===== src/rtl/rvi_control_unit.sv =====
// Multi-cycle RV32I sequencing FSM: fetch handshake, ALU start, LSU request, RF/PC write enables.
// Optional RVI_CONTROL_ILLEGAL_TRAP_EN adds a trap output and halts the core on an illegal instruction.
package rvi_pkg;
    typedef enum logic [6:0] {
        LOAD       = 7'b0000011,
        MISC_MEM   = 7'b0001111,
        OP_IMM     = 7'b0010011,
        AUIPC      = 7'b0010111,
        STORE      = 7'b0100011,
        OP         = 7'b0110011,
        LUI        = 7'b0110111,
        BRANCH     = 7'b1100011,
        JALR       = 7'b1100111,
        JAL        = 7'b1101111,
        SYSTEM     = 7'b1110011,
        RESERVED_4 = 7'b1111111
    } opcode_t;

    typedef enum logic [2:0] {
        BEQ = 3'b000, BNE = 3'b001, BLT = 3'b100, BGE = 3'b101, BLTU = 3'b110, BGEU = 3'b111
    } branch_funct_t;

    typedef enum logic [2:0] {
        LB = 3'b000, LH = 3'b001, LW = 3'b010, LBU = 3'b100, LHU = 3'b101
    } load_funct_t;

    typedef enum logic [2:0] {
        SB = 3'b000, SH = 3'b001, SW = 3'b010
    } store_funct_t;

    // {funct7, funct3}
    typedef enum logic [9:0] {
        ADDI  = 10'b0000000_000, SLLI = 10'b0000000_001, SLTI = 10'b0000000_010,
        SLTIU = 10'b0000000_011, XORI = 10'b0000000_100, SRLI = 10'b0000000_101,
        SRAI  = 10'b0100000_101, ORI  = 10'b0000000_110, ANDI = 10'b0000000_111
    } op_imm_funct_t;

    typedef enum logic [9:0] {
        ADD  = 10'b0000000_000, SUB = 10'b0100000_000, SLL = 10'b0000000_001,
        SLT  = 10'b0000000_010, SLTU = 10'b0000000_011, XOR = 10'b0000000_100,
        SRL  = 10'b0000000_101, SRA = 10'b0100000_101, OR = 10'b0000000_110,
        AND  = 10'b0000000_111
    } op_funct_t;
endpackage

module rvi_control_unit
    import rvi_pkg::*;
#(
    parameter int INSTRET_WIDTH = 32,
    parameter int MEM_TIMEOUT   = 0
) (
    input  logic                     clk,
    input  logic                     rst,
    input  logic                     inst_valid,
    output logic                     inst_ready,
    input  logic [6:0]               opcode,
    input  logic [9:0]               funct,
    output logic                     fetch_req,
    output logic                     alu_start,
    input  logic                     alu_done,
    input  logic                     branch_taken,
    output logic                     mem_req,
    output logic                     mem_we,
    input  logic                     mem_ack,
    output logic                     rd_en,
    output logic                     pc_en,
    output logic [1:0]               pc_sel,
    output logic                     mem_err,
`ifdef RVI_CONTROL_ILLEGAL_TRAP_EN
    output logic                     trap,
`endif
    output logic [INSTRET_WIDTH-1:0] instret
);

`ifdef RVI_CONTROL_ILLEGAL_TRAP_EN
    localparam bit TRAP_EN = 1'b1;
`else
    localparam bit TRAP_EN = 1'b0;
`endif
    localparam int TW      = (MEM_TIMEOUT > 0) ? $clog2(MEM_TIMEOUT + 1) : 1;
    localparam int TO_LAST = (MEM_TIMEOUT > 0) ? MEM_TIMEOUT - 1 : 0;

    typedef enum logic [2:0] {IDLE, FETCH, DECODE, EXEC, MEM, WB} state_t;

    state_t          state, state_nxt;
    logic [6:0]      op_q;
    logic [9:0]      funct_q;
    logic            exec_first, taken_q, timeout_q, halted;
    logic [TW-1:0]   mem_cnt;
    logic            legal, no_exec, is_mem, is_store, writes_rd, mem_to;

    // Classification of the latched instruction; stable from DECODE through WB.
    always_comb begin
        legal     = 1'b0;
        no_exec   = 1'b0;
        is_mem    = 1'b0;
        is_store  = 1'b0;
        writes_rd = 1'b0;
        case (op_q)
            LUI:             begin legal = 1'b1; no_exec = 1'b1; writes_rd = 1'b1; end
            AUIPC, JAL, JALR: begin legal = 1'b1; writes_rd = 1'b1; end
            BRANCH:          legal = funct_q[2:0] inside {BEQ, BNE, BLT, BGE, BLTU, BGEU};
            LOAD:            begin
                legal     = funct_q[2:0] inside {LB, LH, LW, LBU, LHU};
                is_mem    = 1'b1;
                writes_rd = 1'b1;
            end
            STORE:           begin
                legal    = funct_q[2:0] inside {SB, SH, SW};
                is_mem   = 1'b1;
                is_store = 1'b1;
            end
            // only the shift-immediates carry a meaningful funct7
            OP_IMM:          begin
                legal     = (funct_q[2:0] == 3'b001 || funct_q[2:0] == 3'b101) ?
                            (funct_q inside {SLLI, SRLI, SRAI}) : 1'b1;
                writes_rd = 1'b1;
            end
            OP:              begin
                legal     = funct_q inside {ADD, SUB, SLL, SLT, SLTU, XOR, SRL, SRA, OR, AND};
                writes_rd = 1'b1;
            end
            MISC_MEM, SYSTEM: begin legal = 1'b1; no_exec = 1'b1; end
            default:         ;
        endcase
    end

    assign mem_to = (MEM_TIMEOUT > 0) && !mem_ack && (mem_cnt == TW'(TO_LAST));

    always_ff @(posedge clk or negedge rst) begin
        if (!rst) state <= IDLE;
        else      state <= state_nxt;
    end

    always_comb begin
        state_nxt  = state;
        inst_ready = 1'b0;
        fetch_req  = 1'b0;
        alu_start  = 1'b0;
        mem_req    = 1'b0;
        mem_we     = 1'b0;
        rd_en      = 1'b0;
        pc_en      = 1'b0;
        pc_sel     = 2'd0;
        case (state)
            IDLE:   if (!halted) state_nxt = FETCH;
            FETCH:  begin
                fetch_req  = 1'b1;
                inst_ready = 1'b1;
                if (inst_valid) state_nxt = DECODE;
            end
            DECODE: state_nxt = (legal && !no_exec) ? EXEC : WB;
            EXEC:   begin
                alu_start = exec_first;
                if (alu_done) state_nxt = is_mem ? MEM : WB;
            end
            MEM:    begin
                mem_req = 1'b1;
                mem_we  = is_store;
                if (mem_ack || mem_to) state_nxt = WB;
            end
            WB:     begin
                if (!legal && TRAP_EN) begin
                    state_nxt = IDLE;
                end else begin
                    state_nxt = FETCH;
                    pc_en     = 1'b1;
                    rd_en     = legal && writes_rd && !timeout_q;
                    if (legal) begin
                        if (op_q == JAL || (op_q == BRANCH && taken_q)) pc_sel = 2'd1;
                        else if (op_q == JALR)                          pc_sel = 2'd2;
                    end
                end
            end
            default: state_nxt = IDLE;
        endcase
    end

`ifdef RVI_CONTROL_ILLEGAL_TRAP_EN
    assign trap = (state == WB) && !legal;
`endif

    always_ff @(posedge clk or negedge rst) begin
        if (!rst) begin
            op_q       <= '0;
            funct_q    <= '0;
            exec_first <= 1'b0;
            taken_q    <= 1'b0;
            timeout_q  <= 1'b0;
            halted     <= 1'b0;
            mem_cnt    <= '0;
            mem_err    <= 1'b0;
            instret    <= '0;
        end else begin
            if (state == FETCH && inst_valid) begin
                op_q      <= opcode;
                funct_q   <= funct;
                taken_q   <= 1'b0;
                timeout_q <= 1'b0;
            end
            exec_first <= (state == DECODE);
            if (state == EXEC && alu_done) taken_q <= branch_taken;
            mem_cnt <= (state == MEM) ? mem_cnt + 1'b1 : '0;
            if (state == MEM && mem_to) begin
                timeout_q <= 1'b1;
                mem_err   <= 1'b1;
            end
            if (state == WB && (legal || !TRAP_EN)) instret <= instret + 1'b1;
            if (state == WB && !legal && TRAP_EN) halted <= 1'b1;
        end
    end

endmodule

===== config.mk =====
export PLATFORM = ihp-sg13g2
export DESIGN_NAME = rvi_control_unit
export DESIGN_NICKNAME = d
export VERILOG_FILES = /design/src/rtl/rvi_control_unit.sv
export SDC_FILE = /design/constraint.sdc
export NUM_CORES = 1
export LEC_CHECK = 0
export ABC_AREA = 1
export BUFFER_PORTS_ARGS = -buffer_cell sg13g2_buf_1
export CORE_AREA = 20 20 124 127
export CTS_BUF_LIST = sg13g2_buf_4 sg13g2_buf_8
export CTS_CLUSTER_SIZE = 5
export DETAILED_ROUTE_END_ITERATION = 10
export DIE_AREA = 0 0 144 147
export GPL_TIMING_DRIVEN = 0
export PLACE_DENSITY = 0.68
export SKIP_CTS_REPAIR_TIMING = 1
export SYNTH_ARGS = -nofsm -noshare
export SYNTH_HDL_FRONTEND = slang
export SYNTH_SLANG_ARGS = --single-unit

===== constraint.sdc =====
create_clock -name clk -period 2.4 [get_ports clk]
set_input_delay 0.12 -clock clk [delete_from_list [all_inputs] [get_ports clk]]
set_output_delay 0.12 -clock clk [all_outputs]
set_load 0.03 [all_outputs]

===== ihp-sg13g2_excerpts/config.mk =====
# Excerpt of ihp-sg13g2/config.mk
# The design's config.mk overrides what is set with ?=.
export DONT_USE_CELLS += \
sg13g2_lgcp_1 \
sg13g2_sighold \
sg13g2_slgcp_1 \
sg13g2_dfrbp_2
export IO_PLACER_V ?= Metal2
export IO_PLACER_H ?= Metal3
export CORE_MARGIN ?= 17.5
export PLACE_DENSITY ?= 0.65
export MIN_ROUTING_LAYER    ?= Metal2
export MAX_ROUTING_LAYER    ?= Metal5

===== ihp-sg13g2_excerpts/tech.lef =====
# Excerpt of ihp-sg13g2/lef/sg13g2_tech.lef
LAYER Metal2
  TYPE ROUTING ;
  DIRECTION VERTICAL ;
  PITCH 0.48 ;
  WIDTH 0.20 ;
END Metal2
LAYER Metal3
  TYPE ROUTING ;
  DIRECTION HORIZONTAL ;
  PITCH 0.42 ;
  WIDTH 0.20 ;
END Metal3
LAYER Metal4
  TYPE ROUTING ;
  DIRECTION VERTICAL ;
  PITCH 0.48 ;
  WIDTH 0.20 ;
END Metal4
LAYER Metal5
  TYPE ROUTING ;
  DIRECTION HORIZONTAL ;
  PITCH 0.42 ;
  WIDTH 0.20 ;
END Metal5
# Excerpt of ihp-sg13g2/lef/sg13g2_stdcell.lef
SITE CoreSite
  CLASS CORE ;
  SIZE 0.48 BY 3.78 ;
END CoreSite

===== ihp-sg13g2_excerpts/setRC.tcl =====
# Excerpt of ihp-sg13g2/setRC.tcl
# kohm/um and pF/um, for estimates until the routed wires are extracted.
set_layer_rc -layer Metal2 -resistance 2.53519E-03 -capacitance 1.69121E-04
set_layer_rc -layer Metal3 -resistance 1.54329E-03 -capacitance 1.82832E-04
set_layer_rc -layer Metal4 -resistance 6.31424E-04 -capacitance 1.66454E-04
set_layer_rc -layer Metal5 -resistance 6.84051E-04 -capacitance 8.57431E-05
set_wire_rc -signal -resistance 2.07259E-03 -capacitance 1.73072E-04
set_wire_rc -clock -resistance 2.48603E-03 -capacitance 1.44812E-04

===== ihp-sg13g2_excerpts/cells.lib =====
/* An excerpt, not the whole library; the values are those that the flow read. Cells: for some kinds
   of gate, the type with the most instances after synthesis of run 1. It also covers part of the
   worst setup path after layout of run 1. Delay tables are given for some arcs of that path. The
   other tables are samples, cut to their first index points. Everything else is left out. */
/* ihp-sg13g2/lib/sg13g2_stdcell_typ_1p20V_25C.lib */
library (sg13g2_stdcell_typ_1p20V_25C) {
  delay_model : table_lookup;
  capacitive_load_unit (1,pf);
  leakage_power_unit : "1pW";
  time_unit : "1ns";
  voltage_unit : "1V";
  input_threshold_pct_fall : 50;
  input_threshold_pct_rise : 50;
  nom_temperature : 25;
  nom_voltage : 1.2;
  output_threshold_pct_fall : 50;
  output_threshold_pct_rise : 50;
  slew_lower_threshold_pct_fall : 20;
  slew_lower_threshold_pct_rise : 20;
  slew_upper_threshold_pct_fall : 80;
  slew_upper_threshold_pct_rise : 80;
  operating_conditions (sg13g2_stdcell_typ_1p20V_25C) {
    process : 1;
    temperature : 25;
    voltage : 1.2;
  }
  power_lut_template (POWER_7x7ds1) {
    variable_1 : input_transition_time;
    variable_2 : total_output_net_capacitance;
  }
  lu_table_template (TIMING_DELAY_7x7ds1) {
    variable_1 : input_net_transition;
    variable_2 : total_output_net_capacitance;
  }
  power_lut_template (passive_POWER_7x1ds1) {
    variable_1 : input_transition_time;
  }
  cell (sg13g2_dfrbpq_1) {
    area : 48.9888;
    cell_leakage_power : 510.516;
    pin (Q) {
      direction : "output";
      function : "IQ";
    }
    pin (CLK) {
      direction : "input";
      capacitance : 0.00276968;
      rise_capacitance : 0.00296935;
      fall_capacitance : 0.00253673;
      internal_power () {
        rise_power (passive_POWER_7x1ds1) {
          index_1 ("0.0186, 0.0966, 0.174");
          values ( \
            "0.0110468, 0.0106605, 0.0106869" \
          );
        }
      }
    }
    pin (D) {
      direction : "input";
      capacitance : 0.00141962;
      rise_capacitance : 0.00140953;
      fall_capacitance : 0.00142972;
    }
    pin (RESET_B) {
      direction : "input";
      capacitance : 0.00508666;
      rise_capacitance : 0.00509659;
      fall_capacitance : 0.00507838;
    }
    ff (IQ,IQN) {
      clear : "RESET_B'";
      clocked_on : "CLK";
      next_state : "D";
    }
  }
  cell (sg13g2_inv_1) {
    area : 5.4432;
    cell_leakage_power : 63.0032;
    pin (Y) {
      direction : "output";
      function : "!(A)";
    }
    pin (A) {
      direction : "input";
      capacitance : 0.00286745;
      rise_capacitance : 0.0029192;
      fall_capacitance : 0.00281571;
    }
  }
  cell (sg13g2_nand2_1) {
    area : 7.2576;
    cell_leakage_power : 81.2456;
    pin (Y) {
      direction : "output";
      function : "!(A*B)";
      internal_power () {
        related_pin : "B";
        rise_power (POWER_7x7ds1) {
          index_1 ("0.0186, 0.0966, 0.174");
          index_2 ("0.001, 0.0234");
          values ( \
            "0.00191815, 0.00206323", \
            "0.00176814, 0.00192937", \
            "0.00188254, 0.00186873" \
          );
        }
      }
    }
    pin (A) {
      direction : "input";
      capacitance : 0.00288593;
      rise_capacitance : 0.00292764;
      fall_capacitance : 0.00284422;
    }
    pin (B) {
      direction : "input";
      capacitance : 0.00297812;
      rise_capacitance : 0.00309603;
      fall_capacitance : 0.0028602;
    }
  }
  cell (sg13g2_nand3_1) {
    area : 9.072;
    pin (Y) {
      direction : "output";
      function : "!(A*B*C)";
      timing () {
        related_pin : "B";
        timing_sense : negative_unate;
        timing_type : combinational;
        cell_fall (TIMING_DELAY_7x7ds1) {
          index_1 ("0.0186, 0.0966, 0.174, 0.3294, 0.6408, 1.263, 2.5074");
          index_2 ("0.001, 0.0234, 0.039, 0.0648, 0.108, 0.18, 0.3");
          values ( \
            "0.0533148, 0.188643, 0.281644, 0.435409, 0.692412, 1.12095, 1.83511", \
            "0.0793009, 0.223065, 0.316535, 0.470481, 0.727995, 1.15692, 1.87092", \
            "0.0964369, 0.254611, 0.349713, 0.504202, 0.761771, 1.19054, 1.9057", \
            "0.119542, 0.308527, 0.411013, 0.569884, 0.82877, 1.25777, 1.97299", \
            "0.151558, 0.395689, 0.514605, 0.689952, 0.960926, 1.39386, 2.10871", \
            "0.19783, 0.52577, 0.675432, 0.886294, 1.19177, 1.65365, 2.38264", \
            "0.268195, 0.709684, 0.911292, 1.18024, 1.55747, 2.09096, 2.88425" \
          );
        }
      }
    }
    pin (A) {
      direction : "input";
      capacitance : 0.00287977;
      rise_capacitance : 0.00291574;
      fall_capacitance : 0.0028438;
    }
    pin (B) {
      direction : "input";
      capacitance : 0.00300949;
      rise_capacitance : 0.00311491;
      fall_capacitance : 0.00290407;
    }
    pin (C) {
      direction : "input";
      capacitance : 0.00297917;
      rise_capacitance : 0.00310025;
      fall_capacitance : 0.00285809;
    }
  }
  cell (sg13g2_nor2_1) {
    area : 7.2576;
    cell_leakage_power : 82.9235;
    pin (Y) {
      direction : "output";
      function : "!(A+B)";
    }
    pin (A) {
      direction : "input";
      capacitance : 0.00304068;
      rise_capacitance : 0.00301218;
      fall_capacitance : 0.00306918;
    }
    pin (B) {
      direction : "input";
      capacitance : 0.00291906;
      rise_capacitance : 0.00299277;
      fall_capacitance : 0.00284534;
    }
  }
  cell (sg13g2_nor3_2) {
    area : 16.3296;
    pin (Y) {
      direction : "output";
      function : "!(A+B+C)";
      timing () {
        related_pin : "C";
        timing_sense : negative_unate;
        timing_type : combinational;
        cell_rise (TIMING_DELAY_7x7ds1) {
          index_1 ("0.0186, 0.0966, 0.174, 0.3294, 0.6408, 1.263, 2.5074");
          index_2 ("0.001, 0.0468, 0.078, 0.1296, 0.216, 0.36, 0.6");
          values ( \
            "0.0462979, 0.253526, 0.390759, 0.617562, 0.997037, 1.62928, 2.68308", \
            "0.0695274, 0.282839, 0.420789, 0.648393, 1.02916, 1.66096, 2.71514", \
            "0.0837911, 0.313448, 0.451341, 0.678827, 1.05892, 1.69223, 2.74592", \
            "0.103388, 0.372808, 0.514885, 0.74282, 1.1224, 1.75539, 2.80949", \
            "0.131708, 0.469908, 0.631673, 0.872589, 1.25616, 1.88833, 2.94145", \
            "0.171893, 0.606864, 0.806901, 1.08925, 1.50625, 2.1514, 3.20189", \
            "0.229713, 0.794729, 1.05377, 1.40776, 1.91268, 2.63493, 3.73142" \
          );
        }
      }
    }
    pin (A) {
      direction : "input";
      capacitance : 0.00575969;
      rise_capacitance : 0.00569391;
      fall_capacitance : 0.00582547;
    }
    pin (B) {
      direction : "input";
      capacitance : 0.0057518;
      rise_capacitance : 0.00575015;
      fall_capacitance : 0.00575344;
    }
    pin (C) {
      direction : "input";
      capacitance : 0.00557185;
      rise_capacitance : 0.00574315;
      fall_capacitance : 0.00540054;
    }
  }
}

Word-level counts from Yosys, hierarchy flattened
Cells that the tools add are included.
Storage, ports and cells
  register bits after elaboration: 54
  input bits: 23
  output and inout port bits: 42
  logic and storage cells: 88
Cells by class
  add/sub/neg operators: 1
  equality and inequality tests: 34
  multiplexer cells: 24
  reductions and logical operators: 23
Operator list (count)
  $eq 10x3->1 const B: 4
  $add 32x1->32 const B: 1
  $eq 7x7->1 const B: 4
  $eq 7x6->1 const B: 3
  $eq 10x2->1 const B: 2
  $eq 10x9->1 const B: 2
  $eq 3x3->1 const B: 6
  $pmux 3 s5: 1
  $eq 7x5->1 const B: 2
  $mux 1: 14
  $mux 3: 4
  $eq 10x1->1 const B: 1
  $logic_not 10->1: 1
  $reduce_bool 10->1: 1
  $eq 3x2->1 const B: 3
  $mux 2: 4
  $eq 7x2->1 const B: 1
  $eq 7x4->1 const B: 1
  $reduce_or 7->1: 1
  $eq 3x1->1 const B: 2
  $logic_not 3->1: 2
  $ne 2x2->1 const B: 3
  $pmux 1 s6: 1
  $reduce_bool 3->1: 2
  10 further kinds: 16

Logic depth before layout (Yosys ltp)
Gate-level depths: netlist of run 1.
  word-level depth: 7
  gate-level depth with buffers: 10
  depth with buffers taken out: 10

Least setup slack after synthesis of run 1
OpenSTA, ideal clock, no wires.
  path kind: register -> register
  start point: reg state[1]
  end point: reg instret[24]
  library setup time: 126 ps
  data arrival time: 1414 ps
  required time: 2274 ps
  slack: 860 ps
  cell stages (with the launch flop): 10
  path buffers: 0
  clock period less this slack: 1540 ps
  path through: dfrbpq_1 -> inv_4 -> nand3_1 -> inv_2 -> nand3_1 -> nor3_2 -> nand3_1 -> nor2_2 -> nand2_1 -> xnor2_1
On the way
  cells in the longest elaborated chain, start to end: 1
Ends and longest elaborated chain
  start, declared: line 85  | state_t state, state_nxt;
  start signal, assigned: line 132  | else state <= state_nxt;
  $eq 3x3->1: line 208  | if (state == WB && (legal || !TRAP_EN)) instret <= instret + 1'b1;
  end signal, assigned: line 208
  end, declared: line 72  | output logic [INSTRET_WIDTH-1:0] instret
No other way between the ends.
A chain may end at the register's enable or synchronous reset.

Worst setup path in the final report of run 1
  start point: reg state[1]
  end point: reg instret[20]
Same word-level chain as after synthesis.

Cells and area after synthesis of run 1, for the excerpt's cell types
Instances and area
  dfrbpq_1: count 54, area 2645.4 um2
  inv_1: count 37, area 201.4 um2
  nand2_1: count 34, area 246.8 um2
  nor2_1: count 32, area 232.2 um2
  nand3_1: count 21, area 190.5 um2
  nor3_2: count 4, area 65.3 um2
  types not in the excerpt (16): count 102, area 1141.2 um2
  all cells: count 284, area 4722.8 um2

Worst setup path after layout of run 1, arc by arc
Loads are pin plus wire capacitance. Wire resistance can move a delay away from a plain table lookup.
Launch
  path kind: register -> register
  launch clock arrival: 0.2229 ns
Arc by arc
  dfrbpq_1: arc CLK -> Q, edge in and out rise -> fall, input wire delay 0.0000 ns, slew at the input 0.0501 ns, fanout 4, load capacitance 0.0244 pF, cell delay 0.2263 ns, arrival at the output 0.4492 ns
  inv_4: arc A -> Y, edge in and out fall -> rise, input wire delay 0.0004 ns, slew at the input 0.0807 ns, fanout 3, load capacitance 0.0125 pF, cell delay 0.0393 ns, arrival at the output 0.4890 ns
  nand3_1: arc A -> Y, edge in and out rise -> fall, input wire delay 0.0000 ns, slew at the input 0.0306 ns, fanout 4, load capacitance 0.0253 pF, cell delay 0.1970 ns, arrival at the output 0.6860 ns
  inv_2: arc A -> Y, edge in and out fall -> rise, input wire delay 0.0004 ns, slew at the input 0.2241 ns, fanout 4, load capacitance 0.0198 pF, cell delay 0.0987 ns, arrival at the output 0.7850 ns
  nand3_1: arc B -> Y, edge in and out rise -> fall, input wire delay 0.0001 ns, slew at the input 0.0814 ns, fanout 4, load capacitance 0.0235 pF, cell delay 0.2166 ns, arrival at the output 1.0018 ns
  nor3_2: arc C -> Y, edge in and out fall -> rise, input wire delay 0.0003 ns, slew at the input 0.2105 ns, fanout 5, load capacitance 0.0225 pF, cell delay 0.2007 ns, arrival at the output 1.2028 ns
  nand3_1: arc A -> Y, edge in and out rise -> fall, input wire delay 0.0002 ns, slew at the input 0.1905 ns, fanout 6, load capacitance 0.0456 pF, cell delay 0.3940 ns, arrival at the output 1.5970 ns
  nor3_2: arc C -> Y, edge in and out fall -> rise, input wire delay 0.0014 ns, slew at the input 0.3934 ns, fanout 3, load capacitance 0.0189 pF, cell delay 0.2198 ns, arrival at the output 1.8182 ns
  nand3_1: arc A -> Y, edge in and out rise -> fall, input wire delay 0.0002 ns, slew at the input 0.1955 ns, fanout 1, load capacitance 0.0054 pF, cell delay 0.1226 ns, arrival at the output 1.9410 ns
  nand2_1: arc B -> Y, edge in and out fall -> rise, input wire delay 0.0001 ns, slew at the input 0.0944 ns, fanout 1, load capacitance 0.0033 pF, cell delay 0.0597 ns, arrival at the output 2.0008 ns
At the end point
  data arrival time: 2.0008 ns
  required time: 2.5024 ns
  slack: 0.5016 ns

==> results of run 1 <==
worst reg2reg max path: stages, from the launching register on:
cell      delay (ns)
dfrbpq_1        0.23
inv_4           0.04
nand3_1         0.20
inv_2           0.10
nand3_1         0.22
nor3_2          0.20
nand3_1         0.39
nor3_2          0.22
nand3_1         0.12
nand2_1         0.06
power by group:
part / total (uW) / switching, uW / internal, uW
clock network: 321 / 180 / 141
logic: 523 / 324 / 199
registers: 1590 / 95.1 / 1500
cell families (layout without fill, tap and decap cells):
kind of cell | Yosys count | in the layout | share of synthesized area
buffers and inverters | 44 | 130 | 0.0542
XOR/XNOR | 25 | 25 | 0.0768
AO/OA/AOI/OAI | 31 | 31 | 0.0603
AND/OR/NAND/NOR | 121 | 121 | 0.216
multiplexers | 8 | 8 | 0.0307
flip-flops | 54 | 54 | 0.560
other | 1 | 1 | 0.00154
final cells by class:
cell class	instances	area (um^2)	area share
tie	1	7.26	0.00134
clock inverter	2	10.9	0.00201
timing repair buffer	75	544	0.101
clock buffer	9	131	0.0242
multi-input combinational	185	1810	0.335
buffer	5	36.3	0.00671
inverter	39	220	0.0406
sequential	54	2650	0.489
cells in the mapped netlist:
library cell   n
a21oi_1       19
a22oi_1        2
buf_1          5
dfrbpq_1      54
inv_1         37
inv_2          1
inv_4          1
mux2_1         8
nand2_1       34
nand2b_1       2
nand3_1       21
nand4_1        4
nor2_1        32
nor2_2         2
nor2b_1        6
nor3_1        14
nor3_2         4
nor4_1         2
o21ai_1       10
tielo          1
xnor2_1       16
xor2_1         9
stage by stage:
stage / worst slack, ns / instances
3_3_place_gp: 0.554 / 347
2_1_floorplan: 0.860 / 284
5_1_grt: 0.308 / 370
6_report: 0.502 / 370
4_1_cts: 0.471 / 370
3_5_place_dp: 0.510 / 359
how the worst max path moves through the flow:
stage | from | end | slack (ns) | cells past startpoint
floorplan | state[1] | instret[24] | 0.86 | 9
global placement | state[1] | instret[20] | 0.55 | 9
detailed placement | state[1] | instret[20] | 0.51 | 9
CTS | state[1] | instret[20] | 0.47 | 9
global route | state[1] | instret[20] | 0.31 | 9
finish | state[1] | instret[20] | 0.50 | 9
per-layer routing:
layer   track usage  vias up  part of all wire  wire [um]
Metal1            -     1135                 -          -
Metal4            0        0             0.017        152
Metal5            0        -                 0          0
Metal2        0.147      904              0.53       4710
Metal3       0.0918       34              0.45       3950
flip-flops by register name, indices dropped and copies added (netlist names):
register / flops
funct_q: 10
op_q: 7
state: 3
exec_first: 1
instret: 32
taken_q: 1
==> impl_metrics.tcl, run 1 <==
set metrics [dict create \
    endpoint_kind "flop" \
    worstHoldEndpoint "funct_q[8]" \
    post_dp_cell_area_um2 5270 \
    fin_crit_sh 0.791 \
    grt-ovfl-total 0 \
    cts_made_buffers 9 \
    cts_tree "built" \
    drv_fanout 0 \
    fillers 628 \
    drive_above_1_share 0.0459 \
    min_delay_path_depth 3 \
    yosysUniqueCellTypes 22 \
    grt_max_degree 9 \
    setup_viol 0 \
    r2r-end "instret[20]" \
    required_ns 2.50 \
    rsz0062_at_grt "false" \
    p_per_area_nw_per_um2 451 \
    start_util 0.446 \
    reg2reg_depth 9 \
    die_x_um 144 \
    status "finished clean" \
    grt_pass1_wl_um 13800 \
    hold_start "funct[8]" \
    clock_latency_ns 0.22 \
    syn_avg_cell_area_um2 16.6 \
    finalHoldWorstSlack_ns 0.0682 \
    syn_to_final_growth_pct 14.5 \
    dp_hpwl_um 7300 \
    worstMarginPinSlew_ns 0.393 \
    gp_congestion 0.522 \
    synth.top_cell.area_share 0.560 \
    ctsRootBufferMaster "buf_4" \
    max_freq_ghz 0.527 \
    tapCellCount 0 \
    worstHoldPathType "in2reg" \
    final_core_utilization 0.511 \
    rr_startpoint "state[1]" \
    netlist_area_um2 4720 \
    cpPeakStageDelay_ns 0.39 \
    wl_per_cell_um 23.8 \
    pin_count 65 \
    layout_commonest_cell "buf_1" \
    first_global_vias 2182 \
    r2r_setup_slack_ns 0.50 \
    drcViolationCount 0 \
    ys_seq_elements 54 \
    drt-pass1-iter-count 4 \
    worst_path_dominant_cell_family "simple AND/OR/NAND/NOR gates" \
    ys_seq_area_frac 0.560 \
    worst_ir_drop_vdd_v 0.00541 \
    p_total_uw 2440 \
    fp.dieH_um 147 \
    critical_path_arrival_ns 2.00 \
    drt_iter0_markers 118 \
    period_needed_ns 1.90 \
    critPathLaunchType "flop" \
    portBuffers 63 \
    track_usage 0.0579 \
    cp_max_fo 6 \
    via_per_inst 5.60 \
    clock-sinks 54 \
    synthesis.nets 307 \
    core_um2 10600 \
    crit_top_cell "nand3_1" \
    die-area_um2 21200 \
    drv_slew 0 \
    antenna_found_initial 0 \
    criticalPathCategory "reg2reg" \
    h-tree-depth 3 \
    cpMaxStageDelayCell "nand3_1" \
    final_net_count 393 \
    clk_pin_slew_worst_paths_ns 0.05 \
    clock_skew_ns 0.00475 \
    yosysTopAreaCell "dfrbpq_1" \
    yosys-top-cells-area "dfrbpq_1, nand2_1, nor2_1" \
    fin_setup_tns_ns 0 \
    drt_wl_total_um 8810 \
    slew_headroom 0.843 \
    clockBufferDepth 2 \
    drtAntennaViolNets 0 \
    via_count 2073 \
    stdcell_area_um2 5410 \
    worstPathCellList "inv_4, nand3_1, inv_2, nand3_1, nor3_2, nand3_1, nor3_2, nand3_1, nand2_1" \
    yosys_warnings 1 \
    synthCells 284 \
    final_cell_mix "buf_1, dfrbpq_1, inv_1" \
    cp.buffers_inverters 2 \
    antenna_cells 0 \
    num_rows 27 \
    hold_viol_final 0 \
    maxCapViolCount 0 \
    leakage_uw 0.341 \
]
Note: power is estimated with default switching activity, not from simulation.
==> inputs of run 2 (changes only) <==
Settings changed: ABC_AREA 1 to 0, CORE_AREA 20 20 124 127 to 20 20 123 126, DIE_AREA 0 0 144 147 to 0 0 143 146.
Clock period 2.4 ns to 1.9 ns, I/O delays scaled along.
==> impl_metrics.tcl, run 2 <==
set metrics [dict create \
    status "finished clean" \
    largest_reg_flops 32 \
    clk_pin_slew_worst_paths_ns 0.05 \
    worstPathCellList "nand3b_1, or3_1, buf_4, nor4_2, nand4_1, buf_2, nor2_1, xor2_1" \
    antenna_found_initial 0 \
    p_per_area_nw_per_um2 592 \
    min_delay_path_depth 3 \
    die-area_um2 20900 \
    yosysTopAreaCell "dfrbpq_1" \
    drcViolationCount 0 \
    gp_congestion 0.512 \
    pin_count 65 \
    final_cell_mix "buf_1, dfrbpq_1, xnor2_1" \
    criticalPathCategory "reg2reg" \
    period_needed_ns 1.72 \
    clockBufferDepth 2 \
    portBuffers 63 \
    synthCells 241 \
    cp-startpoint "state[1]" \
    dp_hpwl_um 6430 \
    slew_headroom 0.825 \
    critPathLaunchType "flop" \
    netlist_area_um2 4620 \
    cp.buffers_inverters 2 \
    core_um2 10500 \
    final-instance-count-excl-fill 330 \
    hold_start "funct[1]" \
    final_net_count 353 \
    wl_metal3_um 3450 \
    cp_max_fo 7 \
    synth_common_cells "dfrbpq_1, xnor2_1, nand2_1" \
    rsz0062_at_grt "false" \
    wl_per_cell_um 24.0 \
    drv_slew 0 \
    grt_pass1_wl_um 12800 \
    required_ns 2.00 \
    cts_tree "built" \
    rr_startpoint "state[1]" \
    ys_seq_elements 54 \
    max_freq_ghz 0.583 \
    clock_skew_ns 0.00537 \
    start_util 0.440 \
    top_regs "instret x32, funct_q x10, op_q x7" \
    drive_above_1_share 0.0424 \
    drt_wl_total_um 7910 \
    fp.dieH_um 146 \
    synth_most_common_cell "dfrbpq_1" \
    cpMaxStageDelayCell "nor4_2" \
    dp_cells 317 \
    drt-pass1-iter-count 4 \
    worst_path_dominant_cell_family "simple AND/OR/NAND/NOR gates" \
    syn_to_final_growth_pct 15.4 \
    yosysUniqueCellTypes 29 \
    num_rows 27 \
    drtAntennaViolNets 0 \
    worst-path-stages 8 \
    grt-ovfl-total 0 \
    track_usage 0.0550 \
    synth.top_cell.area_share 0.573 \
    worst_ir_drop_vdd_v 0.00730 \
    maxCapViolCount 0 \
    drt_iter0_markers 98 \
    reg2reg_depth 8 \
    leakage_uw 0.341 \
    hold_viol_final 0 \
    ys_seq_area_frac 0.573 \
    die_x_um 143 \
    h-tree-depth 3 \
    cpPeakStageDelay_ns 0.32 \
    synth_top_flop_cell "dfrbpq_1" \
    critical_path_arrival_ns 1.82 \
    wl_metal4_um 21 \
    tapCellCount 0 \
    grt_max_degree 9 \
    first_global_vias 2070 \
    worstHoldPathType "in2reg" \
    drv_fanout 0 \
    syn_avg_cell_area_um2 19.2 \
    endpoint_kind "flop" \
    layout_commonest_cell "buf_1" \
    fin_setup_tns_ns 0 \
    yosys-top-cells-area "dfrbpq_1, xnor2_1, mux2_1" \
    via_per_inst 5.62 \
    drt-metal2-wl_um 4440 \
    fin_crit_sh 0.903 \
    yosys_warnings 1 \
    cts_made_buffers 9 \
    clock-sinks 54 \
    clock_latency_ns 0.23 \
    r2r_setup_slack_ns 0.18 \
    setup_viol 0 \
    synthesis.nets 264 \
    worstMarginPinSlew_ns 0.440 \
    ctsRootBufferMaster "buf_4" \
    top_register "instret" \
    antenna_cells 0 \
    via_count 1853 \
]
## run 2: cell count changes after synthesis, moves of 6 or more
cell     previous run  this run
nor3_1             14         7
a21oi_1            19         7
xnor2_1            16        24
and2_1              0         6
nand2_1            34        22
nor2_1             32        15
nand3_1            21        10
inv_1              37        14
## run 2: cell families after synthesis
family | Yosys count | synth area share
multiplexers | 13 | 0.0511
buffers and inverters | 23 | 0.0322
other | 1 | 0.00157
XOR/XNOR | 32 | 0.101
flip-flops | 54 | 0.573
AND/OR/NAND/NOR | 90 | 0.182
AO/OA/AOI/OAI | 28 | 0.0601
## run 2: through the flow
step           hold slack [ns]   util  setup WS [ns]  power, uW  area, um^2
2_1_floorplan            0.191      -          0.363       2550        4620
3_3_place_gp             0.254  0.484         0.0942       2730        5070
3_5_place_dp             0.257  0.493         0.0690       2760        5170
4_1_cts                0.00106  0.507         0.0365       3180        5310
5_1_grt                0.00352  0.508         0.0465       3320        5330
6_report                0.0135  0.508          0.184       3160        5330
## run 2: layout make-up
| cell class | instances | area [um^2] |
|---|---|---|
| Multi-Input combinational cell | 163 | 1820 |
| Buffer | 9 | 72.6 |
| Clock buffer | 9 | 131 |
| Inverter | 14 | 76.2 |
| Tie cell | 1 | 7.26 |
| Clock inverter | 2 | 10.9 |
| Fill cell | 611 | 5160 |
| Timing Repair Buffer | 78 | 568 |
| Sequential cell | 54 | 2650 |
## run 2: metal layers
layer,global-route usage,vias to the layer above,share of wire
Metal5,0,-,0
Metal1,-,1043,-
Metal3,0.0854,7,0.44
Metal2,0.140,803,0.56
Metal4,0,0,0.0027
## run 2: path summary, 6_finish.rpt
path	end
max in group asynchronous	instret[6]
min reg2reg	instret[31]
max reg2reg	instret[27]
min	funct_q[1]
min in group asynchronous	state[1]
max	instret[27]
## run 2: power by group
| group | internal (uW) | total, uW | switching (uW) |
|---|---|---|---|
| clock network | 178 | 410 | 231 |
| logic | 311 | 709 | 398 |
| registers | 1900 | 2040 | 138 |
| total | 2390 | 3160 | 767 |
## run 2: tightest hold or removal path: cells and delay by family
family | cells | cell delay (ns)
AOI/OAI and AO/OA | 1 | 0.04
and+or+nand+nor | 1 | 0.03
buffers and inverters | 1 | 0.05
